--- config.mk ---
export PLATFORM = ihp-sg13g2
export DESIGN_NAME = touch_mode_selector
export DESIGN_NICKNAME = d
export VERILOG_FILES = /design/src/rtl/touch_mode_selector.sv
export SDC_FILE = /design/constraint.sdc
export NUM_CORES = 1
export LEC_CHECK = 0
export BUFFER_PORTS_ARGS = -buffer_cell sg13g2_buf_2
export CORE_MARGIN = 25
export CORE_UTILIZATION = 51
export CTS_CLUSTER_DIAMETER = 30
export DETAILED_ROUTE_END_ITERATION = 12
export GPL_ROUTABILITY_DRIVEN = 0
export PLACE_DENSITY = 0.74
export SKIP_LAST_GASP = 1
export SLEW_MARGIN = 40
export SYNTH_ARGS = -nofsm -noshare
export SYNTH_HDL_FRONTEND = slang
export SYNTH_SLANG_ARGS = --single-unit
--- constraint.sdc ---
create_clock -name iCLK -period 4.04 [get_ports iCLK]
set_input_delay 0.808 -clock iCLK [delete_from_list [all_inputs] [get_ports iCLK]]
set_output_delay 0.808 -clock iCLK [all_outputs]
set_load 0.02 [all_outputs]
--- src/rtl/touch_mode_selector.sv ---
// Touch-driven display-mode selector: steps a wrapping mode index forward/backward
// by touch side, with bounce hold-off and long-press return to the home mode.
module touch_mode_selector #(
    parameter int                   MODE_W         = 2,
    parameter int                   NUM_MODES      = 4,
    parameter int                   COORD_W        = 12,
    parameter logic [COORD_W-1:0]   X_SPLIT        = 12'd2048,
    parameter int                   CNT_W          = 25,
    parameter logic [CNT_W-1:0]     COORD_TIMEOUT  = 25'd100000,
    parameter logic [CNT_W-1:0]     HOLDOFF_CNT    = 25'hFFFFFF,
    parameter logic [CNT_W-1:0]     LONG_PRESS_CNT = 25'h17D7840,
    parameter int                   HOME_MODE      = 0
) (
    input  logic               iCLK,
    input  logic               iRST_n,
    input  logic               iTOUCH_IRQ,
    input  logic [COORD_W-1:0] iX_COORD,
    input  logic [COORD_W-1:0] iY_COORD,
    input  logic               iNEW_COORD,
    output logic [MODE_W-1:0]  oDISPLAY_MODE,
    output logic               oMODE_CHANGED,
    output logic               oLONG_PRESS,
    output logic               oBUSY
);

    typedef enum logic [1:0] {
        ST_IDLE       = 2'd0,
        ST_WAIT_COORD = 2'd1,
        ST_HOLDOFF    = 2'd2
    } state_t;

    localparam logic [MODE_W-1:0] LAST_MODE = MODE_W'(NUM_MODES - 1);
    localparam logic [MODE_W-1:0] HOME      = MODE_W'(HOME_MODE);
    localparam logic [MODE_W-1:0] MODE_ONE  = MODE_W'(1);
    localparam logic [CNT_W-1:0]  CNT_ONE   = CNT_W'(1);
    localparam logic [CNT_W-1:0]  CNT_ZERO  = CNT_W'(0);
    localparam logic [CNT_W-1:0]  TMO_LAST  = COORD_TIMEOUT - CNT_ONE;
    localparam logic [CNT_W-1:0]  LP_LAST   = LONG_PRESS_CNT - CNT_ONE;

    function automatic logic [MODE_W-1:0] mode_fwd(input logic [MODE_W-1:0] m);
        if (m == LAST_MODE) begin
            return '0;
        end else begin
            return m + MODE_ONE;
        end
    endfunction

    function automatic logic [MODE_W-1:0] mode_bwd(input logic [MODE_W-1:0] m);
        if (m == '0) begin
            return LAST_MODE;
        end else begin
            return m - MODE_ONE;
        end
    endfunction

    state_t             state_r, state_nxt_s;
    logic [CNT_W-1:0]   timer_r, timer_nxt_s;
    logic [CNT_W-1:0]   press_r, press_nxt_s;
    logic [MODE_W-1:0]  mode_r, mode_nxt_s;
    logic               changed_r, changed_nxt_s;
    logic               long_r, long_nxt_s;
    logic               busy_r, busy_nxt_s;
    logic               step_s, step_fwd_s;

    // Y coordinate is carried on the port but not used by this block
    logic unused_s;
    assign unused_s = ^iY_COORD;

    // Next-state, timers, step decision and mode update
    always_comb begin
        state_nxt_s   = state_r;
        timer_nxt_s   = timer_r;
        press_nxt_s   = press_r;
        mode_nxt_s    = mode_r;
        changed_nxt_s = 1'b0;
        long_nxt_s    = 1'b0;
        step_s        = 1'b0;
        step_fwd_s    = 1'b0;

        case (state_r)
            ST_IDLE: begin
                if (iTOUCH_IRQ) begin
                    state_nxt_s = ST_WAIT_COORD;
                    timer_nxt_s = CNT_ZERO;
                end else begin
                    state_nxt_s = ST_IDLE;
                end
            end
            ST_WAIT_COORD: begin
                // A coordinate in the timeout cycle still decides direction
                if (iNEW_COORD) begin
                    step_s      = 1'b1;
                    step_fwd_s  = (iX_COORD >= X_SPLIT);
                    state_nxt_s = ST_HOLDOFF;
                    timer_nxt_s = CNT_ZERO;
                end else if (timer_r == TMO_LAST) begin
                    step_s      = 1'b1;
                    step_fwd_s  = 1'b1;
                    state_nxt_s = ST_HOLDOFF;
                    timer_nxt_s = CNT_ZERO;
                end else begin
                    timer_nxt_s = timer_r + CNT_ONE;
                end
            end
            ST_HOLDOFF: begin
                if (timer_r != HOLDOFF_CNT) begin
                    timer_nxt_s = timer_r + CNT_ONE;
                end else begin
                    timer_nxt_s = timer_r;
                end
                if ((timer_r == HOLDOFF_CNT) && !iTOUCH_IRQ) begin
                    state_nxt_s = ST_IDLE;
                end else begin
                    state_nxt_s = ST_HOLDOFF;
                end
            end
            default: begin
                state_nxt_s = ST_IDLE;
                timer_nxt_s = CNT_ZERO;
            end
        endcase

        // Press counter saturates past the trigger so only one long press fires per touch
        if ((state_r == ST_IDLE) || !iTOUCH_IRQ) begin
            press_nxt_s = CNT_ZERO;
        end else if (press_r == LP_LAST) begin
            long_nxt_s  = 1'b1;
            press_nxt_s = LONG_PRESS_CNT;
        end else if (press_r != LONG_PRESS_CNT) begin
            press_nxt_s = press_r + CNT_ONE;
        end else begin
            press_nxt_s = press_r;
        end

        if (long_nxt_s) begin
            mode_nxt_s    = HOME;
            changed_nxt_s = (mode_r != HOME);
        end else if (step_s) begin
            mode_nxt_s    = step_fwd_s ? mode_fwd(mode_r) : mode_bwd(mode_r);
            changed_nxt_s = 1'b1;
        end else begin
            mode_nxt_s    = mode_r;
        end

        busy_nxt_s = (state_nxt_s != ST_IDLE);
    end

    // State and registered outputs
    always_ff @(posedge iCLK or negedge iRST_n) begin
        if (!iRST_n) begin
            state_r   <= ST_IDLE;
            timer_r   <= CNT_ZERO;
            press_r   <= CNT_ZERO;
            mode_r    <= HOME;
            changed_r <= 1'b0;
            long_r    <= 1'b0;
            busy_r    <= 1'b0;
        end else begin
            state_r   <= state_nxt_s;
            timer_r   <= timer_nxt_s;
            press_r   <= press_nxt_s;
            mode_r    <= mode_nxt_s;
            changed_r <= changed_nxt_s;
            long_r    <= long_nxt_s;
            busy_r    <= busy_nxt_s;
        end
    end

    assign oDISPLAY_MODE = mode_r;
    assign oMODE_CHANGED = changed_r;
    assign oLONG_PRESS   = long_r;
    assign oBUSY         = busy_r;

endmodule

==> qor.yml, run 1 <==
layout:
  final_cell_mix: "57 x dfrbpq_1, 40 x nor2_1, 26 x inv_1"
  fin_util: 0.5795
  stdcell_area_um2: 6245
  mostFrequentLayoutCell: "dfrbpq_1"
  final_cells: 392
  nets: 415
  n_antenna_cell: 0
  drive_gt1_frac: 0.07398
  area_growth_pct: 8.718
timing:
  finalCritPeriodShare: 0.4585
  tightest_slew_ns: 0.5169
  rsz0062_at_grt: "false"
  slew_violations: 0
  drv_fanout: 1
  max_clock_freq_mhz: 539.9
  period_needed_ns: 1.852
  finalSetupViolCount: 0
  setup_tns_ns: 0
  clock_skew_ns: 0.007291
  timing.slew.headroom: 0.7938
  hold_viol: 0
clock_network:
  cts.sinks: 57
  hold_buffers: 0
  cts_tree: "built"
  clockRootBuffer: "buf_4"
  clk_path_buf_depth: 2
  numCtsBuffers: 17
  postCtsSetupBuffers: 0
  clock_latency_ns: 0.33
  htree_levels: 4
  post_cts_resized: 0
  clkSlewWorstSetupHoldPaths_ns: 0.03
worst_setup_path:
  startpoint_type: "flop"
  cpMaxStageDelayCell: "nand4_1"
  path_cells: "nand4_1 -> nor4_2 -> a21o_1 -> buf_1 -> buf_1 -> a21oi_1 -> o21ai_1"
  r2r_cells: 7
  crit_buf_inv: 2
  rrSetupSlack_ns: 2.19
  cpLargestDelayFamily: "simple AND/OR/NAND/NOR gates"
  crit_fanout: 8
  critPathKind: "reg -> reg"
  reg2reg_to: "timer_r[14]"
  crit_required_ns: 4.24
  slowest_delay_ns: 0.35
  crit_top_cell: "buf_1"
  cp_num_cells: 7
  r2r_start: "timer_r[0]"
  cp.arrival_ns: 2.05
  endpoint_kind: "flop"
outcome:
  violations: "fanout limit"
  status: "finished, violations left"
power_and_ir_drop:
  power_uw: 1591
  pwr-share-clk: 0.294
  power_frac_comb: 0.157
  switchingPower_uw: 357.1
  pwr-share-seq: 0.549
  p_leak_uw: 0.3130
  power.internal_uw: 1234
  switching_share: 0.2244
  ir_drop_mv: 3.338
  power.density_nw_per_um2: 254.8
die:
  core_um2: 10780
  die_h_um: 156.1
  die-area_um2: 24380
  num_io_pins: 33
  start_util: 0.5330
  tap_cells: 0
  rows: 27
  die_w_um: 156.1
placement:
  placed_cell_area_um2: 5815
  io_buffers: 9
  placed_cells_incl_taps: 368
  dp_hpwl_um: 6435
logic_synthesis:
  syn_area_per_cell_um2: 16.23
  ys_seq_elements: 57
  synth_fp_nets: 382
  netlist_area_um2: 5744
  dominantRegCellSynth: "dfrbpq_1"
  ys_seq_area_frac: 0.4861
  ys_types: 31
  yosysWarnings: 1
  synthCells: 354
drt:
  vias: 2607
  first_pass_iters: 4
  drc_errors: 0
  totalWireLength_um: 8920
  ant_nets: 0
  avgViaCountPerCell: 6.651
  routedWlPerCell_um: 22.76
  drt_iter0_markers: 154
global_routing:
  grt_pass1_wl_um: 15420
  grtUsageTotal: 0.05443
  grt_max_degree: 17
  antenna_found_initial: 0
  overflow: 0
  grt_pass1_vias: 2608
min_path:
  hold_path_depth: 1
  min-delay-start: "state_r[1]"
  hold_class: "reg -> reg"
  whs_endpoint: "state_r[0]"
run:
  cap_violations: 0
[layer usage]
layer | routed length [um] | track usage
Metal2 | 4852 | 0.1439
Metal3 | 3820 | 0.08108
Metal4 | 247 | 0
Metal5 | 0 | 0
[worst max-delay path by stage]
stage               start       endpoint  slack, ns
4_1_cts        timer_r[0]    timer_r[14]       2.19
3_3_place_gp   iTOUCH_IRQ  oMODE_CHANGED       2.05
2_1_floorplan  iTOUCH_IRQ  oMODE_CHANGED       2.32
6_report       timer_r[0]    timer_r[14]       2.19
5_1_grt        timer_r[0]    timer_r[14]       2.00
3_5_place_dp   iTOUCH_IRQ  oMODE_CHANGED       2.02
[power by group through the flow]
stage	clock network, uW	registers [uW]	logic, uW
global route	505	881	278
global placement	0	879	242
detailed placement	0	881	246
CTS	477	874	249
floorplan	0	880	179
finish	467	874	250
[registers in the layout, summed over array words and instances, names as in the netlist]
register,count
oBUSY,1
oDISPLAY_MODE,2
oLONG_PRESS,1
oMODE_CHANGED,1
press_r,25
state_r,2
timer_r,25
[Yosys cell counts, types with 5 or more instances]
cell | count | share of area
buf_1 | 11 | 0.014
and4_1 | 5 | 0.013
xnor2_1 | 15 | 0.038
xor2_1 | 12 | 0.030
nor4_1 | 16 | 0.030
o21ai_1 | 22 | 0.035
nand2_1 | 20 | 0.025
nand4_1 | 24 | 0.045
dfrbpq_1 | 57 | 0.49
mux2_1 | 5 | 0.016
and2_1 | 7 | 0.011
a22oi_1 | 8 | 0.015
nand2b_1 | 9 | 0.014
a21oi_1 | 15 | 0.024
nor2b_1 | 5 | 0.0079
nor2_1 | 40 | 0.051
nand3_1 | 24 | 0.038
nor3_1 | 7 | 0.011
a21o_1 | 9 | 0.020
inv_1 | 19 | 0.018
[metrics by stage]
| stage | worst slack (ns) | hold WS, ns |
|---|---|---|
| CTS | 2.192 | 0.2643 |
| finish | 2.188 | 0.2703 |
| global placement | 2.046 | 0.2450 |
| floorplan | 2.324 | 0.2739 |
| detailed placement | 2.018 | 0.2544 |
| global route | 2.000 | 0.2802 |
[layout make-up]
class                      instances  area (um^2)
clock buffer                      17        391.9
clock inverter                     7        38.10
fill                             573         4532
inverter                          19        103.4
multi-input combinational        261         2678
sequential                        57         2792
timing repair buffer              31        241.3
[worst register-to-register path, stage by stage, from the launching register on]
cell and delay [ns]:
dfrbpq_1 0.25, nand4_1 0.35, nor4_2 0.32, a21o_1 0.25
buf_1 0.19, buf_1 0.20, a21oi_1 0.07, o21ai_1 0.10
[kinds of logic (layout without fill, tap and decap cells)]
kind of cell	count (synthesis)	count (layout)	synth area share
and+or+nand+nor	174	174	0.2862
DFF	57	57	0.4861
AOI/OAI and AO/OA	55	55	0.09597
buffers and inverters	36	74	0.04770
xor gates and xnor gates	27	27	0.06823
muxes	5	5	0.01579
(Power assumes the default switching activity.)
==> run 2, diff against run 1 <==
--- a/config.mk
+++ b/config.mk
@@ -11,7 +11,7 @@
 export CTS_CLUSTER_DIAMETER = 30
 export DETAILED_ROUTE_END_ITERATION = 12
 export GPL_ROUTABILITY_DRIVEN = 0
-export PLACE_DENSITY = 0.74
+export PLACE_DENSITY = 0.77
 export SKIP_LAST_GASP = 1
 export SLEW_MARGIN = 40
 export SYNTH_ARGS = -nofsm -noshare
==> constraint.sdc (replaced) <==
create_clock -name iCLK -period 1.5 [get_ports iCLK]
set_input_delay 0.3 -clock iCLK [delete_from_list [all_inputs] [get_ports iCLK]]
set_output_delay 0.3 -clock iCLK [all_outputs]
set_load 0.02 [all_outputs]
==> run 2 against run 1 <==
Effect of this change:
- critical endpoint is now timer_r[7]
- design area increased by 2.9%
- clock-buffer cell count unchanged
- die area unchanged
- maximum frequency grew 32%
- global-route usage is 0.10 points higher
- largest power group unchanged
- clock power grew to 2.7 times the previous value
- worst setup slack got worse by 2.1 ns
- combinational power increased to 2.9 times the previous value
- highest routed layer is now Metal5
- final cell count increased by 5.6%
- the flow still finishes with violations (fanout limit)
- core utilization is 1.7 points higher
==> qor.yml, run 2 (same netlist as run 1, synthesis figures left out) <==
outcome:
  status: "finished, violations left"  # unchanged
  violations: "fanout limit"  # unchanged
clock_network:
  cts_tree: "built"  # unchanged
  clkSlewWorstSetupHoldPaths_ns: 0.03  # about the same
  clock_latency_ns: 0.33  # about the same
  clockRootBuffer: "buf_4"  # unchanged
  cts.sinks: 57  # unchanged
  hold_buffers: 0  # unchanged
  clk_path_buf_depth: 2  # unchanged
  numCtsBuffers: 17  # unchanged
  htree_levels: 4  # unchanged
worst_setup_path:
  critPathKind: "reg -> reg"  # unchanged
  r2r_start: "timer_r[0]"  # unchanged
  crit_fanout: 6  # was 8
  slowest_delay_ns: 0.23  # was 0.35 ns
  cpMaxStageDelayCell: "and4_2"  # was nand4_1
  crit_path_start: "timer_r[0]"  # unchanged
  rrSetupSlack_ns: 0.1  # was 2.19 ns
  endpoint: "timer_r[7]"  # was timer_r[14]
  r2r_cells: 8  # was 7
  reg2reg_to: "timer_r[7]"  # was timer_r[14]
  crit_buf_inv: 3  # was 2
  cp.arrival_ns: 1.60  # was 2.05 ns
  endpoint_kind: "flop"  # unchanged
  path_cells: "buf_1 -> and4_2 -> and4_1 -> nand4_1 -> buf_2 -> buf_1 -> nand4_1 -> a22oi_1"  # was nand4_1 -> nor4_2 -> a21o_1 -> buf_1 -> buf_1 -> a21oi_1 -> o21ai_1
  startpoint_type: "flop"  # unchanged
  cp_num_cells: 8  # was 7
  cpLargestDelayFamily: "simple AND/OR/NAND/NOR gates"  # unchanged
  crit_required_ns: 1.70  # was 4.24 ns
power_and_ir_drop:
  ir_drop_mv: 6.362  # was 3.338 mV
  p_leak_uw: 0.2991  # was 0.3130 uW
  power.density_nw_per_um2: 675.0  # was 254.8 nW/um^2
global_routing:
  busiest_layer: "Metal2"  # unchanged
  grtUsagemetal2: 0.1408  # was 0.1439
  grt_pass1_vias: 2726  # was 2,608
  grt_max_degree: 17  # unchanged
  overflow: 0  # unchanged
  grt_pass1_wl_um: 15830  # was 15,420 um
  grtUsageTotal: 0.05546  # was 0.05443
  antenna_found_initial: 0  # unchanged
  use_metal3: 0.08704  # was 0.08108
  grtUsagemetal4: 0  # unchanged
drt:
  avgViaCountPerCell: 6.536  # was 6.651
  drt_iter0_markers: 192  # was 154
  ant_nets: 0  # unchanged
  totalWireLength_um: 9297  # was 8920 um
  first_pass_iters: 4  # unchanged
  vias: 2706  # was 2,607
  routedWlPerCell_um: 22.46  # was 22.76 um
  drc_errors: 0  # unchanged
die:
  rows: 27  # unchanged
  die_w_um: 156.1  # unchanged
  die_h_um: 156.1  # unchanged
  start_util: 0.5330  # unchanged
  num_io_pins: 33  # unchanged
  die-area_um2: 24380  # unchanged
  core_um2: 10780  # unchanged
  tap_cells: 0  # unchanged
timing:
  tightest_slew_ns: 0.3578  # was 0.5169 ns
  slew_violations: 0  # unchanged
  setup_tns_ns: 0  # unchanged
  rsz0062_at_grt: "false"  # unchanged
  clock_skew_ns: 0.009607  # was 0.007291 ns
  finalCritPeriodShare: 0.9351  # was 0.4585
  finalSetupViolCount: 0  # unchanged
  timing.slew.headroom: 0.8573  # was 0.7938
  period_needed_ns: 1.403  # was 1.852 ns
  drv_fanout: 1  # unchanged
  hold_viol: 0  # unchanged
  max_clock_freq_mhz: 713.0  # was 539.9 MHz
run:
  cap_violations: 0  # unchanged
placement:
  io_buffers: 9  # unchanged
  placed_cells_incl_taps: 390  # was 368
  dp_hpwl_um: 6871  # was 6435 um
layout:
  final-seq-area_um2: 2792  # unchanged
  multi_input_area_um2: 2687  # was 2678 um^2
  n_antenna_cell: 0  # unchanged
  final_cells: 414  # was 392
  final_cell_mix: "57 x dfrbpq_1, 40 x nor2_1, 38 x buf_1"  # was 57 x dfrbpq_1, 40 x nor2_1, 26 x inv_1
  drive_gt1_frac: 0.09179  # was 0.07398
  area_growth_pct: 11.84  # was 8.718%
  nFillCells: 578  # was 573
  reg_top3: "press_r (25), timer_r (25)"  # unchanged
  nets: 437  # was 415
  mostFrequentLayoutCell: "dfrbpq_1"  # unchanged
min_path:
  hold_class: "in -> reg"  # was reg -> reg
[run 2: changes by cell type in the layout (fill, tap and decap cells not counted), sizes merged]
cell  delta
buf     +22
[run 2: what timing repair did]
action | CTS | global route
gates resized for setup | 0 | 4
setup buffers | 0 | 0
endpoints found under the setup margin | 0 | 6
[run 2: worst register-to-register path: cells and delay by family, from the launching register on]
| kind | cells | stage delay, ns |
|---|---|---|
| compound gates | 1 | 0.08 |
| simple gates | 4 | 0.61 |
| flops | 1 | 0.18 |
| buf+inv | 3 | 0.42 |
[run 2: per-stage QoR]
| step | util | area (um^2) | power (uW) | worst slack (ns) | hold WS, ns |
|---|---|---|---|---|---|
| after detailed placement | 0.5552 | 5984 | 3082 | 0.07263 | 0.3025 |
| after global placement | 0.5552 | 5984 | 3048 | 0.1371 | 0.2986 |
| final | 0.5961 | 6425 | 4337 | 0.09741 | 0.2013 |
| after CTS | 0.5951 | 6414 | 4358 | 0.06806 | 0.1813 |
| after global routing | 0.5961 | 6425 | 4517 | 0.01824 | 0.1821 |
| after floorplan | - | 5744 | 2851 | 0.1746 | 0.2739 |
[run 2: area by class of cell]
class | instances | area share
sequential | 57 | 0.4346
multi-input combinational | 261 | 0.4182
timing repair buffer | 53 | 0.06411
clock buffer | 17 | 0.06100
inverter | 19 | 0.01610
clock inverter | 7 | 0.005931
[run 2: metal layers]
metal / wire, um / up-vias
Metal5: 9 / -
Metal4: 377 / 2
Metal3: 3989 / 72
Metal2: 4921 / 1211
Metal1: - / 1421
[run 2: worst min-delay path by stage]
stage	end	slack (ns)	cells after the start	from
2_1_floorplan	oLONG_PRESS	0.27	1	press_r[6]
6_report	state_r[0]	0.20	3	iTOUCH_IRQ
5_1_grt	oBUSY	0.18	3	iTOUCH_IRQ
4_1_cts	state_r[0]	0.18	3	iTOUCH_IRQ
3_3_place_gp	oLONG_PRESS	0.30	1	press_r[6]
3_5_place_dp	oLONG_PRESS	0.30	1	press_r[6]
[run 2: power breakdown]
group	internal, uW	total [uW]	switching [uW]
sequential	2260	2350	93.4
clock	815	1260	441
combinational	278	729	451
total	3350	4340	986
==> run 3, diff against run 2 <==
--- a/config.mk
+++ b/config.mk
@@ -11,7 +11,7 @@
 export CTS_CLUSTER_DIAMETER = 30
 export DETAILED_ROUTE_END_ITERATION = 12
 export GPL_ROUTABILITY_DRIVEN = 0
-export PLACE_DENSITY = 0.77
+export PLACE_DENSITY = 0.74
 export SKIP_LAST_GASP = 1
 export SLEW_MARGIN = 40
 export SYNTH_ARGS = -nofsm -noshare
==> constraint.sdc (replaced) <==
create_clock -name iCLK -period 1.74 [get_ports iCLK]
set_input_delay 0.348 -clock iCLK [delete_from_list [all_inputs] [get_ports iCLK]]
set_output_delay 0.348 -clock iCLK [all_outputs]
set_load 0.02 [all_outputs]
==> run 3 against run 2 <==
Effect of this change:
- the flow still finishes with violations (fanout limit)
- maximum frequency is 7.5% lower
- combinational power is 21% lower
- non-clock buffer count is 14 lower
- clock-buffer cell count stayed put
- via count is 2.5% lower
- hold slack better by 0.040 ns
- register-to-register slack better by 0.13 ns
- core utilization is 1.1 points lower
- final cell count is 3.4% lower
- sequential cell count stayed put
- clock skew is 0.0056 ns lower
- power is 14% lower
- largest power group unchanged
==> qor.yml, run 3 (same netlist as run 1, synthesis figures left out) <==
outcome:
  status: "finished, violations left"  # unchanged
  violations: "fanout limit"  # unchanged
clock_network:
  htree_levels: 4  # unchanged
  clkSlewWorstSetupHoldPaths_ns: 0.03  # about the same
  clk_path_buf_depth: 2  # unchanged
  cts_tree: "built"  # unchanged
  cts.sinks: 57  # unchanged
  postCtsSetupBuffers: 0  # unchanged
  clock_latency_ns: 0.33  # about the same
  hold_buffers: 0  # unchanged
  clockRootBuffer: "buf_4"  # unchanged
  post_cts_resized: 0  # unchanged
  numCtsBuffers: 17  # unchanged
die:
  rows: 27  # unchanged
  core_um2: 10780  # unchanged
  die_h_um: 156.1  # unchanged
  tap_cells: 0  # unchanged
  die-area_um2: 24380  # unchanged
  num_io_pins: 33  # unchanged
  start_util: 0.5330  # unchanged
  die_w_um: 156.1  # unchanged
global_routing:
  grtUsagemetal2: 0.1433  # was 0.1408
  grtUsagemetal4: 0  # unchanged
  use_metal3: 0.08500  # was 0.08704
  grt_pass1_vias: 2627  # was 2,726
  grtUsageTotal: 0.05542  # was 0.05546
  grt_max_degree: 17  # unchanged
  busiest_layer: "Metal2"  # unchanged
  antenna_found_initial: 0  # unchanged
  grt_pass1_wl_um: 15480  # was 15,830 um
  overflow: 0  # unchanged
timing:
  setup_tns_ns: 0  # unchanged
  hold_viol: 0  # unchanged
  tightest_slew_ns: 0.4483  # was 0.3578 ns
  drv_fanout: 1  # unchanged
  finalCritPeriodShare: 0.8712  # was 0.9351
  clock_skew_ns: 0.003997  # was 0.009607 ns
  max_clock_freq_mhz: 659.7  # was 713.0 MHz
  rsz0062_at_grt: "false"  # unchanged
  finalSetupViolCount: 0  # unchanged
  period_needed_ns: 1.516  # was 1.403 ns
  timing.slew.headroom: 0.8212  # was 0.8573
  slew_violations: 0  # unchanged
worst_setup_path:
  cpLargestDelayFamily: "simple AND/OR/NAND/NOR gates"  # unchanged
  cpMaxStageDelayCell: "nand4_1"  # was and4_2
  path_cells: "nand4_1 -> nor4_2 -> a21o_1 -> buf_1 -> nand2b_1 -> o21ai_1"  # was buf_1 -> and4_2 -> and4_1 -> nand4_1 -> buf_2 -> buf_1 -> nand4_1 -> a22oi_1
  crit_path_start: "timer_r[0]"  # unchanged
  critPathKind: "reg -> reg"  # unchanged
  crit_buf_inv: 1  # was 3
  slowest_delay_ns: 0.28  # was 0.23 ns
  r2r_cells: 6  # was 8
  rrSetupSlack_ns: 0.22  # was 0.1 ns
  reg2reg_to: "timer_r[19]"  # was timer_r[7]
  crit_fanout: 8  # was 6
  cp.arrival_ns: 1.72  # was 1.60 ns
  crit_required_ns: 1.94  # was 1.70 ns
  r2r_start: "timer_r[0]"  # unchanged
  startpoint_type: "flop"  # unchanged
  endpoint_kind: "flop"  # unchanged
layout:
  fin_util: 0.5855  # was 0.5961
  stdcell_area_um2: 6310  # was 6425 um^2
  nFillCells: 570  # was 578
  n_antenna_cell: 0  # unchanged
  area_growth_pct: 9.855  # was 11.84%
  final_cell_mix: "57 x dfrbpq_1, 40 x nor2_1, 29 x buf_1"  # was 57 x dfrbpq_1, 40 x nor2_1, 38 x buf_1
  final_cells: 400  # was 414
  drive_gt1_frac: 0.07500  # was 0.09179
  reg_top3: "press_r (25), timer_r (25)"  # unchanged
  mostFrequentLayoutCell: "dfrbpq_1"  # unchanged
  nets: 423  # was 437
power_and_ir_drop:
  power.density_nw_per_um2: 588.5  # was 675.0 nW/um^2
  ir_drop_mv: 5.488  # was 6.362 mV
  p_leak_uw: 0.3106  # was 0.2991 uW
min_path:
  min-delay-start: "iTOUCH_IRQ"  # unchanged
  hold_path_depth: 3  # unchanged
  hold_class: "in -> reg"  # unchanged
  whs_endpoint: "state_r[0]"  # unchanged
placement:
  placed_cells_incl_taps: 376  # was 390
  dp_hpwl_um: 6550  # was 6871 um
  placed_cell_area_um2: 5880  # was 5984 um^2
  io_buffers: 9  # unchanged
drt:
  first_pass_iters: 4  # unchanged
  totalWireLength_um: 9115  # was 9297 um
  routedWlPerCell_um: 22.79  # was 22.46 um
  avgViaCountPerCell: 6.598  # was 6.536
  drt_iter0_markers: 163  # was 192
  drc_errors: 0  # unchanged
  ant_nets: 0  # unchanged
  vias: 2639  # was 2,706
run:
  cap_violations: 0  # unchanged
run 3: routing by layer:
metal | share of wire | wire length, um
Metal2 | 0.55 | 4978
Metal4 | 0.018 | 163
Metal3 | 0.44 | 3972
Metal5 | 0 | 0
run 3: power by group:
part	internal (uW)	switching (uW)	total, uW
combinational	225	355	579
clock	703	393	1100
sequential	1950	92.1	2040
run 3: how the worst max path moves through the flow:
stage / end / slack [ns] / cells past startpoint
2_1_floorplan: timer_r[18] / 0.41 / 6
3_3_place_gp: timer_r[23] / 0.27 / 6
3_5_place_dp: timer_r[19] / 0.25 / 6
4_1_cts: timer_r[19] / 0.24 / 6
5_1_grt: timer_r[19] / 0.1 / 6
6_report: timer_r[19] / 0.22 / 6
run 3: per-stage QoR:
stage,setup WS (ns),total power (uW),hold WS [ns]
after global routing,0.09747,3880,0.2293
after detailed placement,0.2502,2632,0.3098
after global placement,0.2675,2614,0.3022
after CTS,0.2381,3737,0.2278
after floorplan,0.4146,2458,0.2739
final,0.2241,3714,0.2416
run 3: cell type report:
cell class,count,area [um^2],area share
Inverter,19,103.4,0.01639
Sequential cell,57,2792,0.4425
Clock inverter,7,38.10,0.006038
Clock buffer,17,391.9,0.06210
Timing Repair Buffer,39,306.6,0.04859
Multi-Input combinational cell,261,2678,0.4244
run 3: worst register-to-register path, delay by kind of cell (launching register included):
kind                   cells  stage delay, ns
AO/OA/AOI/OAI              2            0.34
AND/OR/NAND/NOR            3            0.63
buffers and inverters      1            0.19
flip-flops                 1            0.25
